Note: the PDK is modified. The flow below ran on IHP SG13G2 with a modified .lib file, in which the cells' delays, pin capacitances and power were randomly rescaled. The results are therefore not those of the original IHP SG13G2. The other PDK files (.lef, .gds, wire RC) are unchanged.

`src/rtl/kgp_fetch_pkg.sv`:
```
// kgp_fetch_pkg: shared state encoding, default widths and queue entry type for instruction fetch
package kgp_fetch_pkg;
  localparam int FETCH_ADDR_W = 32;
  localparam int FETCH_DATA_W = 32;
  typedef enum logic [1:0] {S_IDLE, S_REQ, S_WAIT, S_DROP} fetch_state_e;
  typedef struct packed {
    logic [FETCH_ADDR_W-1:0] addr;
    logic [FETCH_DATA_W-1:0] data;
  } fetch_entry_t;
endpackage

```
`src/rtl/fetch_queue.sv`:
```
// fetch_queue: small instruction FIFO holding fetched {addr, data} pairs with flush
module fetch_queue
  import kgp_fetch_pkg::*;
#(
  parameter int QDEPTH = 2
) (
  input  logic                      clk,
  input  logic                      rst,
  input  logic                      push,
  input  logic                      pop,
  input  logic                      flush,
  input  fetch_entry_t              din,
  output fetch_entry_t              dout,
  output logic                      valid,
  output logic [$clog2(QDEPTH):0]   count
);
  localparam int PW = $clog2(QDEPTH);
  localparam int CW = PW + 1;
  fetch_entry_t      mem [QDEPTH];
  logic [PW-1:0]     wr_ptr, rd_ptr;
  assign dout  = mem[rd_ptr];
  assign valid = count != '0;
  // pointers wrap naturally because QDEPTH is a power of two; flush outranks push/pop
  always_ff @(posedge clk or negedge rst)
    if (!rst) begin
      wr_ptr <= '0;
      rd_ptr <= '0;
      count  <= '0;
      for (int i = 0; i < QDEPTH; i++) mem[i] <= '0;
    end else if (flush) begin
      wr_ptr <= '0;
      rd_ptr <= '0;
      count  <= '0;
    end else begin
      if (push) mem[wr_ptr] <= din;
      if (push) wr_ptr <= wr_ptr + 1'b1;
      if (pop) rd_ptr <= rd_ptr + 1'b1;
      count <= count + CW'(push) - CW'(pop);
    end
endmodule

```
`src/rtl/instr_fetch_unit.sv`:
```
// instr_fetch_unit: issues PC addresses to instruction memory and queues returned words for decode
module instr_fetch_unit
  import kgp_fetch_pkg::*;
#(
  parameter int ADDR_W = FETCH_ADDR_W,
  parameter int DATA_W = FETCH_DATA_W,
  parameter int QDEPTH = 2
) (
  input  logic              clk,
  input  logic              rst,
  input  logic [ADDR_W-1:0] pc_in,
  input  logic              pc_valid,
  output logic              pc_ready,
  input  logic              flush,
  output logic              mem_req_valid,
  output logic [ADDR_W-1:0] mem_req_addr,
  input  logic              mem_req_ready,
  input  logic              mem_rsp_valid,
  input  logic [DATA_W-1:0] mem_rsp_data,
  output logic              instr_valid,
  output logic [DATA_W-1:0] instr,
  output logic [ADDR_W-1:0] instr_pc,
  input  logic              instr_ready,
  output logic              misalign_err
);
  localparam int CW = $clog2(QDEPTH) + 1;
  fetch_state_e      state;
  logic [ADDR_W-1:0] addr_q;
  logic              started, accept, push, pop;
  logic [CW-1:0]     count;
  fetch_entry_t      head;
  assign pc_ready      = started && state == S_IDLE && count < CW'(QDEPTH) && !misalign_err && !flush;
  assign accept        = pc_valid && pc_ready;
  assign mem_req_valid = state == S_REQ && !flush;
  assign mem_req_addr  = addr_q;
  assign push          = state == S_WAIT && mem_rsp_valid && !flush;
  assign pop           = instr_valid && instr_ready;
  assign instr         = head.data;
  assign instr_pc      = head.addr;
  // one outstanding request; flush withdraws a pending request and drains an in-flight response
  always_ff @(posedge clk or negedge rst)
    if (!rst) begin
      state        <= S_IDLE;
      addr_q       <= '0;
      started      <= 1'b0;
      misalign_err <= 1'b0;
    end else begin
      started <= 1'b1;
      if (flush) begin
        misalign_err <= 1'b0;
        state        <= ((state == S_WAIT || state == S_DROP) && !mem_rsp_valid) ? S_DROP : S_IDLE;
      end else
        case (state)
          S_IDLE: if (accept) begin
            if (pc_in[1:0] != 2'b00) misalign_err <= 1'b1;
            else begin
              addr_q <= pc_in;
              state  <= S_REQ;
            end
          end
          S_REQ:  if (mem_req_ready) state <= S_WAIT;
          S_WAIT: if (mem_rsp_valid) state <= S_IDLE;
          S_DROP: if (mem_rsp_valid) state <= S_IDLE;
        endcase
    end
  fetch_queue #(.QDEPTH(QDEPTH)) u_queue (
    .clk   (clk),
    .rst   (rst),
    .push  (push),
    .pop   (pop),
    .flush (flush),
    .din   ('{addr: addr_q, data: mem_rsp_data}),
    .dout  (head),
    .valid (instr_valid),
    .count (count)
  );
endmodule

```
`config.mk`:
```
export PLATFORM = ihp-sg13g2
export DESIGN_NAME = instr_fetch_unit
export DESIGN_NICKNAME = d
export VERILOG_FILES = /design/src/rtl/kgp_fetch_pkg.sv /design/src/rtl/fetch_queue.sv /design/src/rtl/instr_fetch_unit.sv
export SDC_FILE = /design/constraint.sdc
export NUM_CORES = 1
export LEC_CHECK = 0
export BUFFER_PORTS_ARGS = -buffer_cell sg13g2_buf_2
export CELL_PAD_IN_SITES_DETAIL_PLACEMENT = 1
export CELL_PAD_IN_SITES_GLOBAL_PLACEMENT = 2
export CORE_ASPECT_RATIO = 0.9
export CORE_MARGIN = 24
export CORE_UTILIZATION = 37
export CTS_CLUSTER_DIAMETER = 200
export DETAILED_ROUTE_END_ITERATION = 16
export GPL_ROUTABILITY_DRIVEN = 0
export LIB_FILES = /design/modified/sg13g2_stdcell_typ_1p20V_25C.lib
export PLACE_DENSITY_LB_ADDON = 0.1
export SYNTH_ARGS = -nofsm -noshare
export SYNTH_HDL_FRONTEND = slang
export SYNTH_SLANG_ARGS = --single-unit
```
`constraint.sdc`:
```
create_clock -name clk -period 0.9 [get_ports clk]
set_input_delay 0.045 -clock clk [delete_from_list [all_inputs] [get_ports clk]]
set_output_delay 0.045 -clock clk [all_outputs]
set_load 0.01 [all_outputs]
```
`ihp-sg13g2_excerpts/config.mk`:
```
# Excerpt of ihp-sg13g2/config.mk
# A value set with ?= is a default, which the design's own settings replace.
export DONT_USE_CELLS += \
sg13g2_lgcp_1 \
sg13g2_sighold \
sg13g2_slgcp_1 \
sg13g2_dfrbp_2
export MIN_ROUTING_LAYER    ?= Metal2
export MAX_ROUTING_LAYER    ?= Metal5
```
`ihp-sg13g2_excerpts/tech.lef`:
```
# Excerpt of ihp-sg13g2/lef/sg13g2_tech.lef
LAYER Metal2
  TYPE ROUTING ;
  DIRECTION VERTICAL ;
  PITCH 0.48 ;
  WIDTH 0.20 ;
END Metal2
LAYER Metal3
  TYPE ROUTING ;
  DIRECTION HORIZONTAL ;
  PITCH 0.42 ;
  WIDTH 0.20 ;
END Metal3
LAYER Metal4
  TYPE ROUTING ;
  DIRECTION VERTICAL ;
  PITCH 0.48 ;
  WIDTH 0.20 ;
END Metal4
LAYER Metal5
  TYPE ROUTING ;
  DIRECTION HORIZONTAL ;
  PITCH 0.42 ;
  WIDTH 0.20 ;
END Metal5
# Excerpt of ihp-sg13g2/lef/sg13g2_stdcell.lef
SITE CoreSite
  CLASS CORE ;
  SIZE 0.48 BY 3.78 ;
END CoreSite
```
`ihp-sg13g2_excerpts/setRC.tcl`:
```
# Excerpt of ihp-sg13g2/setRC.tcl
# kohm/um and pF/um, for estimates until the routed wires are extracted.
set_layer_rc -layer Metal2 -resistance 2.53519E-03 -capacitance 1.69121E-04
set_layer_rc -layer Metal3 -resistance 1.54329E-03 -capacitance 1.82832E-04
set_layer_rc -layer Metal4 -resistance 6.31424E-04 -capacitance 1.66454E-04
set_layer_rc -layer Metal5 -resistance 6.84051E-04 -capacitance 8.57431E-05
set_wire_rc -signal -resistance 2.07259E-03 -capacitance 1.73072E-04
set_wire_rc -clock -resistance 2.48603E-03 -capacitance 1.44812E-04
```
`ihp-sg13g2_excerpts/modified/cells.lib`:
```
/* modified .lib (not the original values) */
/* An excerpt, not the whole library; the values are the modified ones that the flow read. It holds,
   for a selection of cell families, the type with the most instances after synthesis (run 1). It
   also covers part of the worst setup path after layout (run 1). Delay tables are given for some
   arcs of that path, cut to the rows and columns near its slews and loads. Where several tables fit
   an arc's edges, the slowest sets its delay; tables that set no delay on this path are left out.
   Further tables are examples, with their first few index points only. Everything else is left out.
   */
/* /design/modified/sg13g2_stdcell_typ_1p20V_25C.lib (modified) */
library (sg13g2_stdcell_typ_1p20V_25C) {
  delay_model : table_lookup;
  capacitive_load_unit (1,pf);
  leakage_power_unit : "1pW";
  time_unit : "1ns";
  voltage_unit : "1V";
  nom_voltage : 1.2;
  power_lut_template (POWER_7x7ds1) {
    variable_1 : input_transition_time;
    variable_2 : total_output_net_capacitance;
  }
  lu_table_template (TIMING_DELAY_7x7ds1) {
    variable_1 : input_net_transition;
    variable_2 : total_output_net_capacitance;
  }
  power_lut_template (passive_POWER_7x1ds1) {
    variable_1 : input_transition_time;
  }
  cell (sg13g2_a21o_1) {
    area : 12.7008;
    cell_leakage_power : 196.287;
    pin (X) {
      direction : "output";
      function : "((A1*A2)+B1)";
      timing () {
        related_pin : "A1";
        timing_sense : positive_unate;
        timing_type : combinational;
        cell_rise (TIMING_DELAY_7x7ds1) {
          index_1 ("0.0186, 0.0966");
          index_2 ("0.001, 0.0234, 0.039");
          values ( \
            "0.054115, 0.101478, 0.130967", \
            "0.0781508, 0.125598, 0.155072" \
          );
        }
      }
    }
    pin (A1) {
      direction : "input";
      capacitance : 0.00230994;
      rise_capacitance : 0.00230348;
      fall_capacitance : 0.00231641;
    }
    pin (A2) {
      direction : "input";
      capacitance : 0.00238624;
      rise_capacitance : 0.00242368;
      fall_capacitance : 0.00234879;
    }
    pin (B1) {
      direction : "input";
      capacitance : 0.00223689;
      rise_capacitance : 0.00229157;
      fall_capacitance : 0.00218221;
    }
  }
  cell (sg13g2_and2_1) {
    area : 9.072;
    cell_leakage_power : 173.389;
    pin (X) {
      direction : "output";
      function : "(A*B)";
    }
    pin (A) {
      direction : "input";
      capacitance : 0.0022883;
      rise_capacitance : 0.00228993;
      fall_capacitance : 0.00228667;
    }
    pin (B) {
      direction : "input";
      capacitance : 0.00228251;
      rise_capacitance : 0.00233055;
      fall_capacitance : 0.00223447;
    }
  }
  cell (sg13g2_and2_2) {
    area : 10.8864;
    pin (X) {
      direction : "output";
      function : "(A*B)";
      timing () {
        related_pin : "A";
        timing_sense : positive_unate;
        timing_type : combinational;
        cell_rise (TIMING_DELAY_7x7ds1) {
          index_1 ("0.0966, 0.174, 0.3294");
          index_2 ("0.001, 0.0468");
          values ( \
            "0.0935692, 0.155717", \
            "0.114129, 0.177781", \
            "0.144135, 0.210819" \
          );
        }
      }
    }
    pin (A) {
      direction : "input";
      capacitance : 0.00228478;
      rise_capacitance : 0.00228838;
      fall_capacitance : 0.00228117;
    }
    pin (B) {
      direction : "input";
      capacitance : 0.0022979;
      rise_capacitance : 0.00235027;
      fall_capacitance : 0.00224553;
    }
  }
  cell (sg13g2_buf_16) {
    area : 45.36;
    cell_leakage_power : 1981.11;
    pin (X) {
      direction : "output";
      function : "A";
      internal_power () {
        related_pin : "A";
        rise_power (POWER_7x7ds1) {
          index_1 ("0.0186, 0.0966");
          index_2 ("0.001, 0.3744, 0.624");
          values ( \
            "0.0622604, 0.0692855, 0.0697537", \
            "0.0612813, 0.0661574, 0.0677756" \
          );
        }
      }
    }
    pin (A) {
      direction : "input";
      capacitance : 0.0144924;
      rise_capacitance : 0.0147354;
      fall_capacitance : 0.0142494;
    }
  }
  cell (sg13g2_buf_8) {
    area : 23.5872;
    pin (X) {
      direction : "output";
      function : "A";
      timing () {
        related_pin : "A";
        timing_sense : positive_unate;
        timing_type : combinational;
        cell_rise (TIMING_DELAY_7x7ds1) {
          index_1 ("0.0186, 0.0966, 0.174");
          index_2 ("0.001, 0.1872");
          values ( \
            "0.0368745, 0.0849493", \
            "0.0618278, 0.110679", \
            "0.0780622, 0.128209" \
          );
        }
      }
    }
    pin (A) {
      direction : "input";
      capacitance : 0.00728091;
      rise_capacitance : 0.00740252;
      fall_capacitance : 0.00715931;
    }
  }
  cell (sg13g2_dfrbpq_1) {
    area : 48.9888;
    cell_leakage_power : 801.51;
    pin (Q) {
      direction : "output";
      function : "IQ";
      timing () {
        related_pin : "CLK";
        timing_sense : non_unate;
        timing_type : rising_edge;
        cell_rise (TIMING_DELAY_7x7ds1) {
          index_1 ("0.0186, 0.0966, 0.174");
          index_2 ("0.001, 0.0234");
          values ( \
            "0.146933, 0.208263", \
            "0.18225, 0.24412", \
            "0.206379, 0.268135" \
          );
        }
      }
    }
    pin (CLK) {
      direction : "input";
      capacitance : 0.00321283;
      rise_capacitance : 0.00344445;
      fall_capacitance : 0.00294261;
      internal_power () {
        rise_power (passive_POWER_7x1ds1) {
          index_1 ("0.0186, 0.0966");
          values ( \
            "0.0130352, 0.0125794" \
          );
        }
      }
    }
    pin (D) {
      direction : "input";
      capacitance : 0.00164676;
      rise_capacitance : 0.00163505;
      fall_capacitance : 0.00165848;
    }
    pin (RESET_B) {
      direction : "input";
      capacitance : 0.00590053;
      rise_capacitance : 0.00591204;
      fall_capacitance : 0.00589092;
    }
    ff (IQ,IQN) {
      clear : "RESET_B'";
      clocked_on : "CLK";
      next_state : "D";
    }
  }
  cell (sg13g2_inv_1) {
    area : 5.4432;
    cell_leakage_power : 103.325;
    pin (Y) {
      direction : "output";
      function : "!(A)";
    }
    pin (A) {
      direction : "input";
      capacitance : 0.00272408;
      rise_capacitance : 0.00277324;
      fall_capacitance : 0.00267492;
    }
  }
  cell (sg13g2_inv_2) {
    area : 7.2576;
    pin (Y) {
      direction : "output";
      function : "!(A)";
      timing () {
        related_pin : "A";
        timing_sense : negative_unate;
        timing_type : combinational;
        cell_fall (TIMING_DELAY_7x7ds1) {
          index_1 ("0.0186, 0.0966, 0.174");
          index_2 ("0.001, 0.0468");
          values ( \
            "0.0129771, 0.0537502", \
            "0.0256636, 0.0879368", \
            "0.0322216, 0.113392" \
          );
        }
      }
    }
    pin (A) {
      direction : "input";
      capacitance : 0.00539114;
      rise_capacitance : 0.00548758;
      fall_capacitance : 0.00529468;
    }
  }
  cell (sg13g2_mux2_1) {
    area : 18.144;
    cell_leakage_power : 288.217;
    pin (X) {
      direction : "output";
      function : "(!S*A0)+(S*A1)";
      timing () {
        related_pin : "S";
        timing_sense : negative_unate;
        timing_type : combinational;
        when : "(A0 * !A1)";
        cell_fall (TIMING_DELAY_7x7ds1) {
          index_1 ("0.0186, 0.0966");
          index_2 ("0.001, 0.0234");
          values ( \
            "0.127518, 0.188309", \
            "0.158233, 0.218957" \
          );
        }
      }
      internal_power () {
        related_pin : "S";
        rise_power (POWER_7x7ds1) {
          index_1 ("0.0186, 0.0966");
          index_2 ("0.001, 0.0234, 0.039");
          values ( \
            "0.0107106, 0.0111597, 0.0111921", \
            "0.0106028, 0.0110291, 0.0110981" \
          );
        }
      }
    }
    pin (A0) {
      direction : "input";
      capacitance : 0.00358691;
      rise_capacitance : 0.00364168;
      fall_capacitance : 0.00353212;
    }
    pin (A1) {
      direction : "input";
      capacitance : 0.00372115;
      rise_capacitance : 0.0037757;
      fall_capacitance : 0.00366659;
    }
    pin (S) {
      direction : "input";
      capacitance : 0.0065149;
      rise_capacitance : 0.0065746;
      fall_capacitance : 0.0064552;
    }
  }
  cell (sg13g2_nand2b_1) {
    area : 9.072;
    cell_leakage_power : 149.197;
    pin (Y) {
      direction : "output";
      function : "!(!A_N*B)";
      timing () {
        related_pin : "A_N";
        timing_sense : positive_unate;
        timing_type : combinational;
        cell_rise (TIMING_DELAY_7x7ds1) {
          index_1 ("0.0186, 0.0966, 0.174");
          index_2 ("0.001, 0.0234");
          values ( \
            "0.0380256, 0.085821", \
            "0.062372, 0.110584", \
            "0.0777267, 0.12638" \
          );
        }
      }
    }
    pin (A_N) {
      direction : "input";
      capacitance : 0.0024664;
      rise_capacitance : 0.00249931;
      fall_capacitance : 0.00243349;
    }
    pin (B) {
      direction : "input";
      capacitance : 0.00332791;
      rise_capacitance : 0.00345808;
      fall_capacitance : 0.00319774;
    }
  }
  cell (sg13g2_nor2_1) {
    area : 7.2576;
    cell_leakage_power : 79.6066;
    pin (Y) {
      direction : "output";
      function : "!(A+B)";
    }
    pin (A) {
      direction : "input";
      capacitance : 0.00374004;
      rise_capacitance : 0.00370498;
      fall_capacitance : 0.00377509;
    }
    pin (B) {
      direction : "input";
      capacitance : 0.00359044;
      rise_capacitance : 0.00368111;
      fall_capacitance : 0.00349977;
    }
  }
  cell (sg13g2_nor4_2) {
    area : 21.7728;
    pin (Y) {
      direction : "output";
      function : "!(A+B+C+D)";
      timing () {
        related_pin : "B";
        timing_sense : negative_unate;
        timing_type : combinational;
        cell_rise (TIMING_DELAY_7x7ds1) {
          index_1 ("0.0186, 0.0966");
          index_2 ("0.001, 0.0468");
          values ( \
            "0.11385, 0.407894", \
            "0.140996, 0.436462" \
          );
        }
      }
    }
    pin (A) {
      direction : "input";
      capacitance : 0.00708342;
      rise_capacitance : 0.00700159;
      fall_capacitance : 0.00716524;
    }
    pin (B) {
      direction : "input";
      capacitance : 0.00703211;
      rise_capacitance : 0.00701077;
      fall_capacitance : 0.00705344;
    }
    pin (C) {
      direction : "input";
      capacitance : 0.00697663;
      rise_capacitance : 0.00701118;
      fall_capacitance : 0.00694208;
    }
    pin (D) {
      direction : "input";
      capacitance : 0.00680678;
      rise_capacitance : 0.00703398;
      fall_capacitance : 0.00657959;
    }
  }
  cell (sg13g2_o21ai_1) {
    area : 9.072;
    cell_leakage_power : 179.829;
    pin (Y) {
      direction : "output";
      function : "!((A1+A2)*B1)";
      timing () {
        related_pin : "A1";
        timing_sense : negative_unate;
        timing_type : combinational;
        cell_rise (TIMING_DELAY_7x7ds1) {
          index_1 ("0.0186, 0.0966, 0.174");
          index_2 ("0.001, 0.0234, 0.039");
          values ( \
            "0.0494627, 0.165484, 0.244928", \
            "0.0705577, 0.189464, 0.269117", \
            "0.0842742, 0.209986, 0.289931" \
          );
        }
      }
    }
    pin (A1) {
      direction : "input";
      capacitance : 0.00438302;
      rise_capacitance : 0.00450343;
      fall_capacitance : 0.0042626;
    }
    pin (A2) {
      direction : "input";
      capacitance : 0.00434278;
      rise_capacitance : 0.0045858;
      fall_capacitance : 0.00409976;
    }
    pin (B1) {
      direction : "input";
      capacitance : 0.00417252;
      rise_capacitance : 0.00428951;
      fall_capacitance : 0.00405553;
    }
  }
  cell (sg13g2_or2_1) {
    area : 9.072;
    cell_leakage_power : 129.831;
    pin (X) {
      direction : "output";
      function : "(A+B)";
      timing () {
        related_pin : "A";
        timing_sense : positive_unate;
        timing_type : combinational;
        cell_rise (TIMING_DELAY_7x7ds1) {
          index_1 ("0.0186, 0.0966");
          index_2 ("0.001, 0.0234, 0.039");
          values ( \
            "0.062567, 0.135799, 0.184009", \
            "0.103819, 0.177631, 0.225901" \
          );
        }
      }
    }
    pin (A) {
      direction : "input";
      capacitance : 0.00278969;
      rise_capacitance : 0.00277901;
      fall_capacitance : 0.00280035;
    }
    pin (B) {
      direction : "input";
      capacitance : 0.00259575;
      rise_capacitance : 0.00265432;
      fall_capacitance : 0.00253716;
    }
  }
  cell (sg13g2_tiehi) {
    area : 7.2576;
    cell_leakage_power : 56.9048;
    pin (L_HI) {
      direction : "output";
      function : "1";
    }
  }
  cell (sg13g2_xnor2_1) {
    area : 14.5152;
    cell_leakage_power : 270.726;
    pin (Y) {
      direction : "output";
      function : "!(A^B)";
      timing () {
        related_pin : "A";
        timing_sense : non_unate;
        timing_type : combinational;
        cell_rise (TIMING_DELAY_7x7ds1) {
          index_1 ("0.0186, 0.0966, 0.174");
          index_2 ("0.001, 0.0234");
          values ( \
            "0.0386212, 0.132355", \
            "0.0581758, 0.155194", \
            "0.0703235, 0.174921" \
          );
        }
      }
    }
    pin (A) {
      direction : "input";
      capacitance : 0.00584666;
      rise_capacitance : 0.00588118;
      fall_capacitance : 0.00581214;
    }
    pin (B) {
      direction : "input";
      capacitance : 0.00529184;
      rise_capacitance : 0.00531399;
      fall_capacitance : 0.00526969;
    }
  }
}
```
# results with the modified .lib
# After elaboration in Yosys (flattened, before gate mapping)
# Cells that the tools add are included.
[totals]
in_bits = 71
wordCells = 80
reg_bits = 168
[op_classes]
n_eq_ne = 7
n_bitwise = 4
n_addsub = 4
reduce_logical = 28
mux = 22
order_cmp = 4
[ops]
columns = ["operator", "n"]
rows = [
  ["$mux 64", 4],
  ["$bwmux 128", 1],
  ["$demux 64 s1", 1],
  ["$mux 2", 7],
  ["$reduce_bool 2->1", 7],
  ["$logic_and 1x1->1", 11],
  ["$ne 3x3->1 const B", 3],
  ["$mux 1", 8],
  ["$reduce_and 4->1", 2],
  ["$pmux 2 s3", 1],
  ["$eq 2x2->1 const B", 2],
  ["$ge 2x2->1 const B", 2],
  ["$not 1->2", 2],
  ["$logic_not 1->1", 3],
  ["$ne 3x1->1 const B", 1],
  ["$reduce_and 3->1", 1],
  ["$add 1x1->1 const B", 2],
  ["$add 2x1->2", 1],
  ["$eq 2x1->1 const B", 1],
  ["$logic_not 2->1", 1],
  ["$lt 2x1->1 const B", 1],
  ["$lt 2x2->1 const B", 1],
  ["$not 1->1", 2],
  ["$reduce_and 2->1", 1],
  ["3 further kinds", 3],
]

# Longest topological paths before layout
# Gate-level depths: netlist (run 1).
[logic_depth]
word_depth = 9
depth_mapped = 7
ltp_nobuf = 4

# Hierarchy
# Synthesis (run 1) repeated with hierarchy kept, for this count alone.
[hier_totals]
cells_unflattened = 457
hier_area_um2 = 13506.4
[modules_own_cells]
columns = ["module", "cells_each", "area_each_um2", "seq_area_each_um2", "n_inst"]
rows = [
  ["fetch_queue", 365, 10908.1, 6466.5, 1],
  ["instr_fetch_unit", 92, 2598.2, 1763.6, 1],
]

# Least setup slack after synthesis (run 1)
# Ideal clock, no wire load.
[synth_timing]
kind = "register to register"
from = "register state[1]"
to = "register u_queue.mem[109] in the netlist's numbering"
path_buffers = 3
path_stages_with_launch = 8
path_slack_ps = -53
arrival_time_ps = 839
cell_sequence = "dfrbpq_1 > inv_1 > nor4_2 > and2_1 > buf_2 > buf_16 > buf_16 > mux2_1"
[synth_between]
elab_chain_len = 4
[synth_rtl]
columns = ["item", "line_no", "text"]
rows = [
  ["from (decl)", "instr_fetch_unit.sv:27", "fetch_state_e state;"],
  ["from (signal assigned)", "instr_fetch_unit.sv:51", "state <= ((state == S_WAIT || state == S_DROP) && !mem_rsp_valid) ? S_DROP : S_IDLE;"],
  ["$eq 2x2->1", "instr_fetch_unit.sv:36", "assign push = state == S_WAIT && mem_rsp_valid && !flush;"],
  ["$logic_and 1x1->1 (2 in a row)", "instr_fetch_unit.sv:36", ""],
  ["$reduce_and 2->1 (no source line)", "--", ""],
  ["to (signal, indexed assignment)", "fetch_queue.sv:35", "if (push) mem[wr_ptr] <= din;"],
  ["to (decl)", "fetch_queue.sv:19", "fetch_entry_t mem [QDEPTH];"],
]
# Every way passes these cells.
# A chain may end at the register's enable or synchronous reset.

# Worst setup path in the final report (run 1)
[layout_timing]
from = "register state[1]"
to = "register u_queue.mem[112] in the netlist's numbering"
# The elaborated chain is that of the path after synthesis.

# Cells and area after synthesis (run 1), for the excerpt's cell types
[synth_cell_usage]
columns = ["cell", "n", "area_um2"]
rows = [
  ["mux2_1", 222, 4028.0],
  ["dfrbpq_1", 168, 8230.1],
  ["buf_16", 9, 408.2],
  ["nor2_1", 6, 43.5],
  ["nand2b_1", 5, 45.4],
  ["inv_1", 4, 21.8],
  ["and2_1", 3, 27.2],
  ["or2_1", 3, 27.2],
  ["buf_8", 2, 47.2],
  ["nor4_2", 2, 43.5],
  ["o21ai_1", 2, 18.1],
  ["xnor2_1", 1, 14.5],
  ["a21o_1", 1, 12.7],
  ["tiehi", 1, 7.3],
  ["types not in the excerpt (12)", 30, 308.4],
  ["total", 459, 13283.2],
]

# Worst setup path after layout (run 1), arc by arc
# Extracted parasitics: loads include the wires, and delays are computed at the effective capacitance, not at the whole load.
[layout_launch]
kind = "register to register"
launch_clock_arrival_ns = 0.2136
[layout_arcs]
columns = ["cell", "pins", "edges", "input_wire_delay_ns", "input_transition_ns", "fanout", "load_pF", "arc_delay_ns", "t_out_ns"]
rows = [
  ["dfrbpq_1", "CLK->Q", "rise->rise", 0.0000, 0.0183, 2, 0.0085, 0.1672, 0.3809],
  ["buf_2", "A->X", "rise->rise", 0.0001, 0.0416, 1, 0.0080, 0.0514, 0.4324],
  ["inv_2", "A->Y", "rise->fall", 0.0001, 0.0190, 2, 0.0115, 0.0224, 0.4548],
  ["nor4_2", "B->Y", "fall->rise", 0.0000, 0.0172, 2, 0.0094, 0.1669, 0.6218],
  ["and2_2", "A->X", "rise->rise", 0.0001, 0.1492, 2, 0.0183, 0.1313, 0.7533],
  ["buf_8", "A->X", "rise->rise", 0.0002, 0.0449, 5, 0.0609, 0.0600, 0.8135],
  ["buf_16", "A->X", "rise->rise", 0.0010, 0.0284, 3, 0.0301, 0.0438, 0.8582],
  ["buf_16", "A->X", "rise->rise", 0.0003, 0.0143, 4, 0.0356, 0.0400, 0.8986],
  ["mux2_1", "S->X", "rise->fall", 0.0002, 0.0147, 1, 0.0086, 0.1464, 1.0453],
]
[layout_capture]
arrival_time_ns = 1.0454
required_ns = 0.9970
path_slack_ns = -0.0484

# results with the modified .lib
==> results of run 1 <==
==> logic make-up (layout without fill, tap and decap cells) <==
| family | Yosys count | after routing |
|---|---|---|
| AO/OA/AOI/OAI | 4 | 4 |
| other | 1 | 1 |
| AND/OR/NAND/NOR | 29 | 29 |
| multiplexers | 222 | 222 |
| XOR/XNOR | 2 | 2 |
| buffers and inverters | 33 | 410 |
| flip-flops | 168 | 168 |
==> flip-flops by register name, indices dropped and copies added, names as in the netlist <==
signal	cells
u_queue.wr_ptr	1
started	1
misalign_err	1
state	2
u_queue.rd_ptr	1
mem_req_addr	32
u_queue.mem	128
u_queue.count	2
==> placed cells by master (no fill, tap or decap), drive strengths merged <==
master,count
a21oi,1
inv,4
and2,3
nor3,1
tiehi,1
nand2,3
xnor2,1
nor2b,1
or2,3
dfrbpq,168
nand3b,1
nand2b,5
nand3,2
xor2,1
nor2,6
buf,340
and3,1
a21o,1
o21ai,2
dlygate4sd3,66
nor4,3
mux2,222
==> synth_stat cells, types with 2 or more instances <==
cell type,number
mux2_1,222
dfrbpq_1,168
buf_1,9
buf_16,9
buf_4,8
nor2_1,6
nand2b_1,5
inv_1,4
and2_1,3
nand2_1,3
or2_1,3
buf_8,2
nand3_1,2
nor4_2,2
o21ai_1,2
==> per-stage QoR <==
stage | power, W | util (%) | hold slack (ps)
after floorplan | 0.0148 | - | 131
after global placement | 0.0159 | 43.1 | 182
after detailed placement | 0.0160 | 43.1 | 185
after CTS | 0.0234 | 51.9 | 0.607
after global routing | 0.0240 | 54.9 | 11.5
final | 0.0232 | 54.9 | 9.48
==> power by group through the flow <==
stage                     Clock (W)  Sequential [W]  Combinational [W]
after floorplan                   0          0.0139           0.000963
after global placement            0          0.0139            0.00202
after detailed placement          0          0.0139            0.00204
after CTS                   0.00728          0.0139            0.00222
after global routing        0.00761          0.0140            0.00239
final                       0.00718          0.0139            0.00218
==> per-layer routing <==
| metal | routed length (µm) | track usage (%) |
|---|---|---|
| Metal4 | 44 | 0 |
| Metal2 | 15600 | 15.9 |
| Metal5 | 0 | 0 |
| Metal3 | 13400 | 11.5 |
==> worst max path at each step <==
stage              from               end  cells after the start
6_report       state[1]  u_queue.mem[112]                      8
5_1_grt        state[1]  u_queue.mem[112]                      8
4_1_cts        state[1]   mem_req_addr[3]                      6
2_1_floorplan  state[1]  u_queue.mem[109]                      7
3_5_place_dp   state[1]  mem_req_addr[12]                      6
3_3_place_gp   state[1]  u_queue.mem[122]                      6
==> what timing repair did <==
| action | CTS | global route |
|---|---|---|
| hold buffers | 66 | 0 |
| gates resized for setup | 57 | 95 |
| setup endpoints to repair | 182 | 198 |
| hold endpoints to repair | 93 | 0 |
| pin swaps | 5 | 7 |
| setup buffers | 6 | 12 |
==> worst min-delay path, delay by kind of cell <==
family / cells / cell delay [ps]
and+or+nand+nor: 1 / 40
buffers and inverters: 2 / 110
==> cell type report <==
| type | count | area (µm²) | area share [%] |
|---|---|---|---|
| Timing Repair Buffer | 349 | 4790 | 25.1 |
| Multi-Input combinational cell | 257 | 4400 | 23.1 |
| Tie cell | 1 | 7.26 | 0.0381 |
| Inverter | 4 | 23.6 | 0.124 |
| Sequential cell | 168 | 8230 | 43.2 |
| Clock buffer | 57 | 1620 | 8.50 |
==> impl_metrics.py, run 1 <==
metrics = {
    "outcome": {
        "status": "finished with violations",
        "violations": "max-fanout violations, negative setup slack",
    },
    "sta": {
        "setup_viol": 77,
        "timing.slew.headroom_pct": 93.2,
        "max_freq_mhz": 1050,
        "fin_crit_ps": 948,
        "finalSetupTns_ps": -1330,
        "hold_violations": 0,
        "min_period_over_period_pct": 105,
        "worstMarginPinSlew_ps": 169,
        "rsz0062_at_grt": "true",
        "setup_slack_ps": -48.4,
        "slew_violations": 0,
        "drv_fanout": 1,
        "clock_skew_ps": 3.19,
    },
    "pwr": {
        "power.internal_w": 0.0194,
        "p_seq_share_pct": 59.7,
        "sw_frac_of_total_pct": 16.4,
        "pwr-share-clk_pct": 30.9,
        "powerDensity_mw_per_mm2": 1220,
        "comb_power_share_pct": 9.4,
        "p_leak_nw": 1220,
        "max-vdd-ir-drop_v": 0.0203,
        "power.switching_w": 0.00382,
    },
    "cts": {
        "clkSinkCount": 168,
        "insertion_delay_ps": 220,
        "clk_pin_slew_ps": 20,
        "cts-root-buf": "buf_8",
        "htreeDepth": 5,
        "cts_buffers": 49,
        "cts_max_path_buffers": 3,
        "cts_tree": "built",
    },
    "worst_setup_path": {
        "cp_cell_sequence": "buf_2, inv_2, nor4_2, and2_2, buf_8, buf_16, buf_16, mux2_1",
        "critPathLaunchType": "register",
        "crit_family": "simple AND/OR/NAND/NOR gates",
        "reg2reg_depth": 8,
        "rr_endpoint": "u_queue.mem[112]",
        "r2r-start": "state[1]",
        "cp_data_arrival_time_ps": 1050,
        "worst-path-max-fanout": 5,
        "required_ps": 1000,
        "slowest_stage": "dfrbpq_1",
        "cpMostUsedCell": "buf_16",
        "critPathMaxStageDelay_ps": 170,
        "rrSetupSlack_ps": -50,
        "end_kind": "register",
        "crit_type": "reg2reg",
        "crit_buf_inv": 5,
    },
    "synthesis": {
        "synth_comb_area_leader": "multiplexers",
        "yosys-top-cells-area": "dfrbpq_1, mux2_1, buf_16",
        "synth_xor_area_share_pct": 0.219,
        "yosys-mux-area-fraction_pct": 30.3,
        "syn-num-nets": 530,
        "syn-cell-area_mm2": 0.0133,
        "yosysWarnings": 1,
        "synth_flop_cell": "dfrbpq_1",
        "synth_largest_area_cell": "dfrbpq_1",
        "synth_cells": 459,
        "ys_types": 26,
        "avgSynthCellArea_um2": 28.9,
        "synth_compound_gate_area_share_pct": 0.301,
        "synth_simple_gate_area_share_pct": 2.12,
        "yosysSeqAreaShare_pct": 62.0,
        "synth_seq_cells": 168,
        "yosysTopAreaCellShare_pct": 62.0,
    },
    "die": {
        "start_util_pct": 38.3,
        "core_mm2": 0.0347,
        "num_rows": 46,
        "dieHeight_um": 228,
        "taps": 0,
        "die_x_um": 248,
        "design.die.area_mm2": 0.0564,
        "io_pins": 171,
    },
    "route": {
        "ant_nets": 0,
        "drt_pass1_iterations": 4,
        "drt-total-wl_um": 29000,
        "dr_total_vias": 4799,
        "via_per_inst": 5.74,
        "wl_per_cell_um": 34.7,
        "drc": 0,
        "first_iter_violations": 156,
    },
    "placed_design": {
        "numPlacedInstances": 699,
        "place_area_mm2": 0.0150,
        "io_buffers": 170,
        "dp_hpwl_um": 22100,
        "place_ws_ps": -57.3,
    },
    "worst_hold_path": {
        "hold_path_class": "in2reg",
        "min_delay_path_depth": 3,
        "min_to": "u_queue.rd_ptr",
        "worstHoldStart": "flush",
    },
    "global_routing": {
        "grt_max_degree": 17,
        "grt_first_pass_wirelength_um": 43100,
        "grt_overflow": 0,
        "antenna_found_initial": 0,
        "grt_pass1_vias": 5762,
        "gr-usage-all-layers_pct": 6.76,
    },
    "finish": {
        "num-nets-final": 901,
        "syn2layout_area_growth_pct": 43.6,
        "drive_gt1_share_pct": 37.1,
        "diodes": 0,
        "fin_cells": 836,
        "fillers": 1943,
        "fin_area_mm2": 0.0191,
    },
    "run": {
        "maxCapViolCount": 0,
    },
}
Note: power is estimated with default switching activity, not from simulation.
==> inputs of run 2 (changes only) <==
--- a/config.mk
+++ b/config.mk
@@ -8,7 +8,6 @@
 export BUFFER_PORTS_ARGS = -buffer_cell sg13g2_buf_2
 export CELL_PAD_IN_SITES_DETAIL_PLACEMENT = 1
 export CELL_PAD_IN_SITES_GLOBAL_PLACEMENT = 2
-export CORE_ASPECT_RATIO = 0.9
 export CORE_MARGIN = 24
 export CORE_UTILIZATION = 37
 export CTS_CLUSTER_DIAMETER = 200
@@ -18,4 +17,5 @@
 export PLACE_DENSITY_LB_ADDON = 0.1
 export SYNTH_ARGS = -nofsm -noshare
 export SYNTH_HDL_FRONTEND = slang
+export SYNTH_HIERARCHICAL = 1
 export SYNTH_SLANG_ARGS = --single-unit
# results with the modified .lib
==> impl_metrics.py, run 2 <==
metrics = {
    "outcome": {
        "status": "finished with violations",
        "violations": "max-fanout violations, negative setup slack",
    },
    "cts": {
        "cts_max_path_buffers": 3,
        "cts-root-buf": "buf_8",
        "clk_pin_slew_ps": 20,
        "clkSinkCount": 168,
        "insertion_delay_ps": 210,
        "cts_buffers": 49,
        "htreeDepth": 5,
        "cts_tree": "built",
    },
    "global_routing": {
        "grt_overflow": 0,
        "antenna_found_initial": 0,
        "grt_pass1_vias": 5776,
        "gr-usage-all-layers_pct": 6.76,
        "grt_first_pass_wirelength_um": 44000,
        "grt_max_degree": 17,
    },
    "sta": {
        "hold_violations": 0,
        "min_period_over_period_pct": 103,
        "clock_skew_ps": 3.32,
        "fin_crit_ps": 923,
        "max_freq_mhz": 1080,
        "worstMarginPinSlew_ps": 172,
        "drv_fanout": 1,
        "timing.slew.headroom_pct": 93.1,
        "slew_violations": 0,
        "setup_slack_ps": -22.8,
        "setup_viol": 20,
        "rsz0062_at_grt": "true",
        "finalSetupTns_ps": -179,
    },
    "finish": {
        "fin_area_mm2": 0.0188,
        "syn2layout_area_growth_pct": 39.0,
        "most-common-layout-cells": "mux2_1, buf_2, dfrbpq_1, dlygate4sd3_1, buf_8",
        "layout_commonest_cell": "mux2_1",
        "fillers": 2026,
        "diodes": 0,
        "largest_register_ffs": 128,
        "multiInputGateArea_mm2": 0.00445,
        "num-nets-final": 904,
        "largest-register": "u_queue/mem",
        "final_util_pct": 53.0,
        "drive_gt1_share_pct": 36.9,
        "seqCellArea_mm2": 0.00824,
    },
    "die": {
        "io_pins": 171,
        "num_rows": 49,
        "taps": 0,
        "dieHeight_um": 239,
        "core_mm2": 0.0354,
        "start_util_pct": 38.2,
        "design.die.area_mm2": 0.0571,
        "die_x_um": 239,
    },
    "route": {
        "first_iter_violations": 146,
        "drt_pass1_iterations": 4,
        "drc": 0,
        "via_per_inst": 5.77,
        "drt-total-wl_um": 29200,
        "wl_per_cell_um": 34.7,
        "dr_total_vias": 4843,
        "ant_nets": 0,
    },
    "worst_setup_path": {
        "crit_type": "reg2reg",
        "cp_cell_sequence": "nor3_2, inv_2, nor3_2, buf_2, buf_8, buf_2, buf_16, mux2_1",
        "critPathLaunchType": "register",
        "end_kind": "register",
        "crit_family": "buffers and inverters",
        "cp_data_arrival_time_ps": 1020,
        "slowest_stage": "dfrbpq_2",
        "crit_buf_inv": 5,
        "required_ps": 1000,
        "critPathMaxStageDelay_ps": 180,
        "worst-path-max-fanout": 7,
    },
    "synthesis": {
        "yosys-top-cells-area": "dfrbpq_1, mux2_1, buf_16",
        "yosysSeqAreaShare_pct": 60.9,
        "syn-cell-area_mm2": 0.0135,
        "synth_seq_cells": 168,
        "yosysTopAreaCellShare_pct": 60.9,
        "synthTopCellsByCount": "mux2_1, dfrbpq_1, buf_16",
        "synth.most_common_cell": "mux2_1",
        "synth_flop_cell": "dfrbpq_1",
        "synth_largest_area_cell": "dfrbpq_1",
        "syn-num-nets": 528,
        "yosysWarnings": 4,
        "synth_cells": 457,
        "avgSynthCellArea_um2": 29.6,
        "ys_types": 31,
    },
    "placed_design": {
        "place_area_mm2": 0.0150,
        "io_buffers": 170,
        "dp_hpwl_um": 22000,
    },
    "worst_hold_path": {
        "hold_path_class": "in2reg",
    },
    "pwr": {
        "powerDensity_mw_per_mm2": 1190,
        "max-vdd-ir-drop_v": 0.0113,
        "p_leak_nw": 1270,
    },
    "run": {
        "maxCapViolCount": 0,
    },
}
## run 2: cell count changes after synthesis, moves of 3 or more
cell / change
nand2b_1: -4
buf_1: -8
buf_8: +4
mux2_1: -3
inv_1: -3
mux2_2: +4
buf_16: +4
## run 2: power by group
| group | total [W] | switching [W] | internal [W] |
|---|---|---|---|
| Clock | 0.00718 | 0.00244 | 0.00474 |
| Combinational | 0.00197 | 0.000810 | 0.00116 |
| Sequential | 0.0132 | 0.000377 | 0.0128 |
## run 2: what timing repair did
action / in CTS / in global routing
hold buffers: 63 / 1
endpoints found under the setup margin: 203 / 200
setup buffers: 14 / 7
hold endpoints to repair: 89 / 1
pin swaps: 5 / 5
gates resized for setup: 89 / 45
## run 2: cell type report
cell class                      count  share of cell area [%]
Sequential cell                   168                    43.9
Multi-Input combinational cell    259                    23.7
Timing Repair Buffer              352                    23.7
Clock buffer                       57                    8.63
Inverter                            2                  0.0677
Tie cell                            1                  0.0387
## run 2: worst min-delay path: stages
cell	delay [ps]
buf_2	40
nor2_2	40
nand3_1	30
nand3_1	50
## run 2: cells by family after synthesis
kind of cell / count (synthesis) / synth area share [%]
other: 1 / 0.0537
XOR/XNOR: 4 / 0.430
multiplexers: 223 / 30.0
AO/OA/AOI/OAI: 4 / 0.309
flip-flops: 168 / 60.9
buffers and inverters: 29 / 6.27
AND/OR/NAND/NOR: 28 / 1.99
## run 2: final timing paths
path	from	endpoint	slack (ps)	depth (start not counted)
max	state[0]	u_queue/mem[86]	-20	8
min	pc_in[1]	state[0]	30	4
max reg2reg	state[0]	u_queue/mem[86]	-20	8
min reg2reg	mem_req_addr[1]	mem_req_addr[1]	270	1
max in group asynchronous	rst	u_queue/mem[72]	540	3
min in group asynchronous	rst	mem_req_addr[25]	100	2
## run 2: routing by layer
metal,routed length [µm],vias to the layer above,GRT usage [%]
Metal4,111,0,0
Metal3,12900,20,11.0
Metal5,0,-,0
Metal2,16100,2282,16.6
Metal1,-,2541,-
## run 2: through the flow
step	cells	total power, W	worst slack (ps)	hold slack, ps
detailed placement	701	0.0150	-108	184
floorplan	457	0.0141	10.0	101
global route	839	0.0230	-68.0	28.6
CTS	834	0.0225	-40.9	0.594
finish	839	0.0224	-22.8	32.5
global placement	701	0.0150	-66.9	187
==> inputs of run 3 (changes only) <==
--- a/config.mk
+++ b/config.mk
@@ -17,5 +17,4 @@
 export PLACE_DENSITY_LB_ADDON = 0.1
 export SYNTH_ARGS = -nofsm -noshare
 export SYNTH_HDL_FRONTEND = slang
-export SYNTH_HIERARCHICAL = 1
 export SYNTH_SLANG_ARGS = --single-unit
# results with the modified .lib
==> impl_metrics.py, run 3 (synthesis results as in run 1) <==
metrics = {
    "outcome": {
        "status": "finished with violations",
        "violations": "max-fanout violations",
    },
    "sta": {
        "finalSetupTns_ps": 0,
        "setup_viol": 0,
        "rsz0062_at_grt": "true",
        "worstMarginPinSlew_ps": 171,
        "hold_violations": 0,
        "timing.slew.headroom_pct": 93.2,
        "max_freq_mhz": 1120,
        "slew_violations": 0,
        "drv_fanout": 1,
        "fin_crit_ps": 895,
        "setup_slack_ps": 4.97,
        "min_period_over_period_pct": 99.4,
        "clock_skew_ps": 17.3,
    },
    "cts": {
        "cts-root-buf": "buf_8",
        "cts_max_path_buffers": 3,
        "insertion_delay_ps": 230,
        "cts_tree": "built",
        "clk_pin_slew_ps": 20,
        "htreeDepth": 5,
        "cts_buffers": 49,
        "clkSinkCount": 168,
    },
    "global_routing": {
        "antenna_found_initial": 0,
        "grt_overflow": 0,
        "grt_max_degree": 17,
        "gr-usage-all-layers_pct": 6.61,
        "grt_pass1_vias": 5644,
        "grt_first_pass_wirelength_um": 41700,
    },
    "die": {
        "taps": 0,
        "design.die.area_mm2": 0.0564,
        "num_rows": 49,
        "io_pins": 171,
        "die_x_um": 237,
        "core_mm2": 0.0350,
        "dieHeight_um": 237,
        "start_util_pct": 37.9,
    },
    "worst_setup_path": {
        "rrSetupSlack_ps": 5,
        "crit_family": "simple AND/OR/NAND/NOR gates",
        "critPathMaxStageDelay_ps": 170,
        "crit_buf_inv": 2,
        "worst-path-max-fanout": 7,
        "r2r-start": "state[1]",
        "slowest_stage": "dfrbpq_2",
        "critPathLaunchType": "register",
        "crit_type": "reg2reg",
        "end_kind": "register",
        "reg2reg_depth": 6,
        "cp_cell_sequence": "or2_1, nor4_2, nand3_1, buf_4, buf_2, mux2_1",
        "cp_data_arrival_time_ps": 1000,
        "rr_endpoint": "mem_req_addr[19]",
        "required_ps": 1000,
    },
    "route": {
        "drt_pass1_iterations": 4,
        "drt-total-wl_um": 28300,
        "via_per_inst": 5.72,
        "ant_nets": 0,
        "first_iter_violations": 92,
        "dr_total_vias": 4697,
        "wl_per_cell_um": 34.5,
        "drc": 0,
    },
    "finish": {
        "layout_commonest_cell": "mux2_1",
        "diodes": 0,
        "largest_register_ffs": 128,
        "drive_gt1_share_pct": 35.4,
        "largest-register": "u_queue.mem",
        "syn2layout_area_growth_pct": 39.0,
        "most-common-layout-cells": "mux2_1, buf_2, dfrbpq_1, dlygate4sd3_1, buf_8",
        "fin_cells": 821,
        "num-nets-final": 886,
    },
    "pwr": {
        "p_leak_nw": 1260,
        "powerDensity_mw_per_mm2": 1250,
        "max-vdd-ir-drop_v": 0.0142,
    },
    "run": {
        "maxCapViolCount": 0,
    },
    "placed_design": {
        "numPlacedInstances": 693,
        "place_ws_ps": -59.0,
        "io_buffers": 170,
        "dp_hpwl_um": 21400,
    },
    "worst_hold_path": {
        "hold_path_class": "in2async",
    },
}
-- run 3: changes by cell type in the layout (fill, tap and decap cells not counted), moves of 3 or more --
cell / change
buf_1: -8
mux2_1: +3
nor4_2: +3
mux2_2: -4
nand2b_1: +4
nor3_2: -4
buf_8: -6
buf_2: -4
-- run 3: power breakdown --
part	total (W)	switching, W	internal (W)
Combinational	0.00214	0.000865	0.00128
Clock	0.00715	0.00242	0.00474
Sequential	0.0139	0.000491	0.0134
Total	0.0232	0.00377	0.0194
-- run 3: final cells by class --
class | instances | area [µm²]
multi-input cells | 257 | 4400
repair buffers | 334 | 4180
tie cells | 1 | 7.26
clock buffers | 57 | 1620
flip-flops and latches | 168 | 8230
inverters | 4 | 23.6
fillers | 2003 | 16600
-- run 3: metal layers --
layer	vias to the layer above	share of wire, %	global-route usage, %	wire [µm]
Metal1	2496	-	-	-
Metal5	-	0	0	0
Metal3	6	45	10.9	12800
Metal2	2195	55	16.1	15500
Metal4	0	0.088	0	25
-- run 3: how the worst max path moves through the flow --
stage                       endpoint      startpoint  slack (ps)  cells after the start
finish              mem_req_addr[19]        state[1]           5                      6
CTS                 mem_req_addr[30]        state[1]          -2                      6
detailed placement  mem_req_addr[30]        state[1]         -60                      6
floorplan           u_queue.mem[109]        state[1]         -40                      7
global placement    mem_req_addr[30]        state[1]         -40                      6
global route            instr_pc[22]  u_queue.rd_ptr         -50                      4
-- run 3: worst reg2reg max path: stages (launching register included) --
cell	delay [ps]
dfrbpq_2	170
or2_1	130
nor4_2	120
nand3_1	80
buf_4	80
buf_2	90
mux2_1	120
-- run 3: metrics by stage --
stage | util [%] | hold WS, ps | area [µm²] | power, W
final | 52.7 | 28.6 | 18500 | 0.0232
after detailed placement | 42.6 | 187 | 14900 | 0.0160
after global routing | 52.7 | -26.4 | 18500 | 0.0239
after CTS | 50.7 | 8.87 | 17700 | 0.0233
after global placement | 42.6 | 188 | 14900 | 0.0159
after floorplan | - | 131 | 13300 | 0.0148
-- run 3: timing repair --
action / CTS / global route
hold endpoints to repair: 96 / 0
endpoints found under the setup margin: 186 / 189
pin swaps: 1 / 3
setup buffers: 2 / 5
gates resized for setup: 32 / 76
hold buffers: 65 / 0
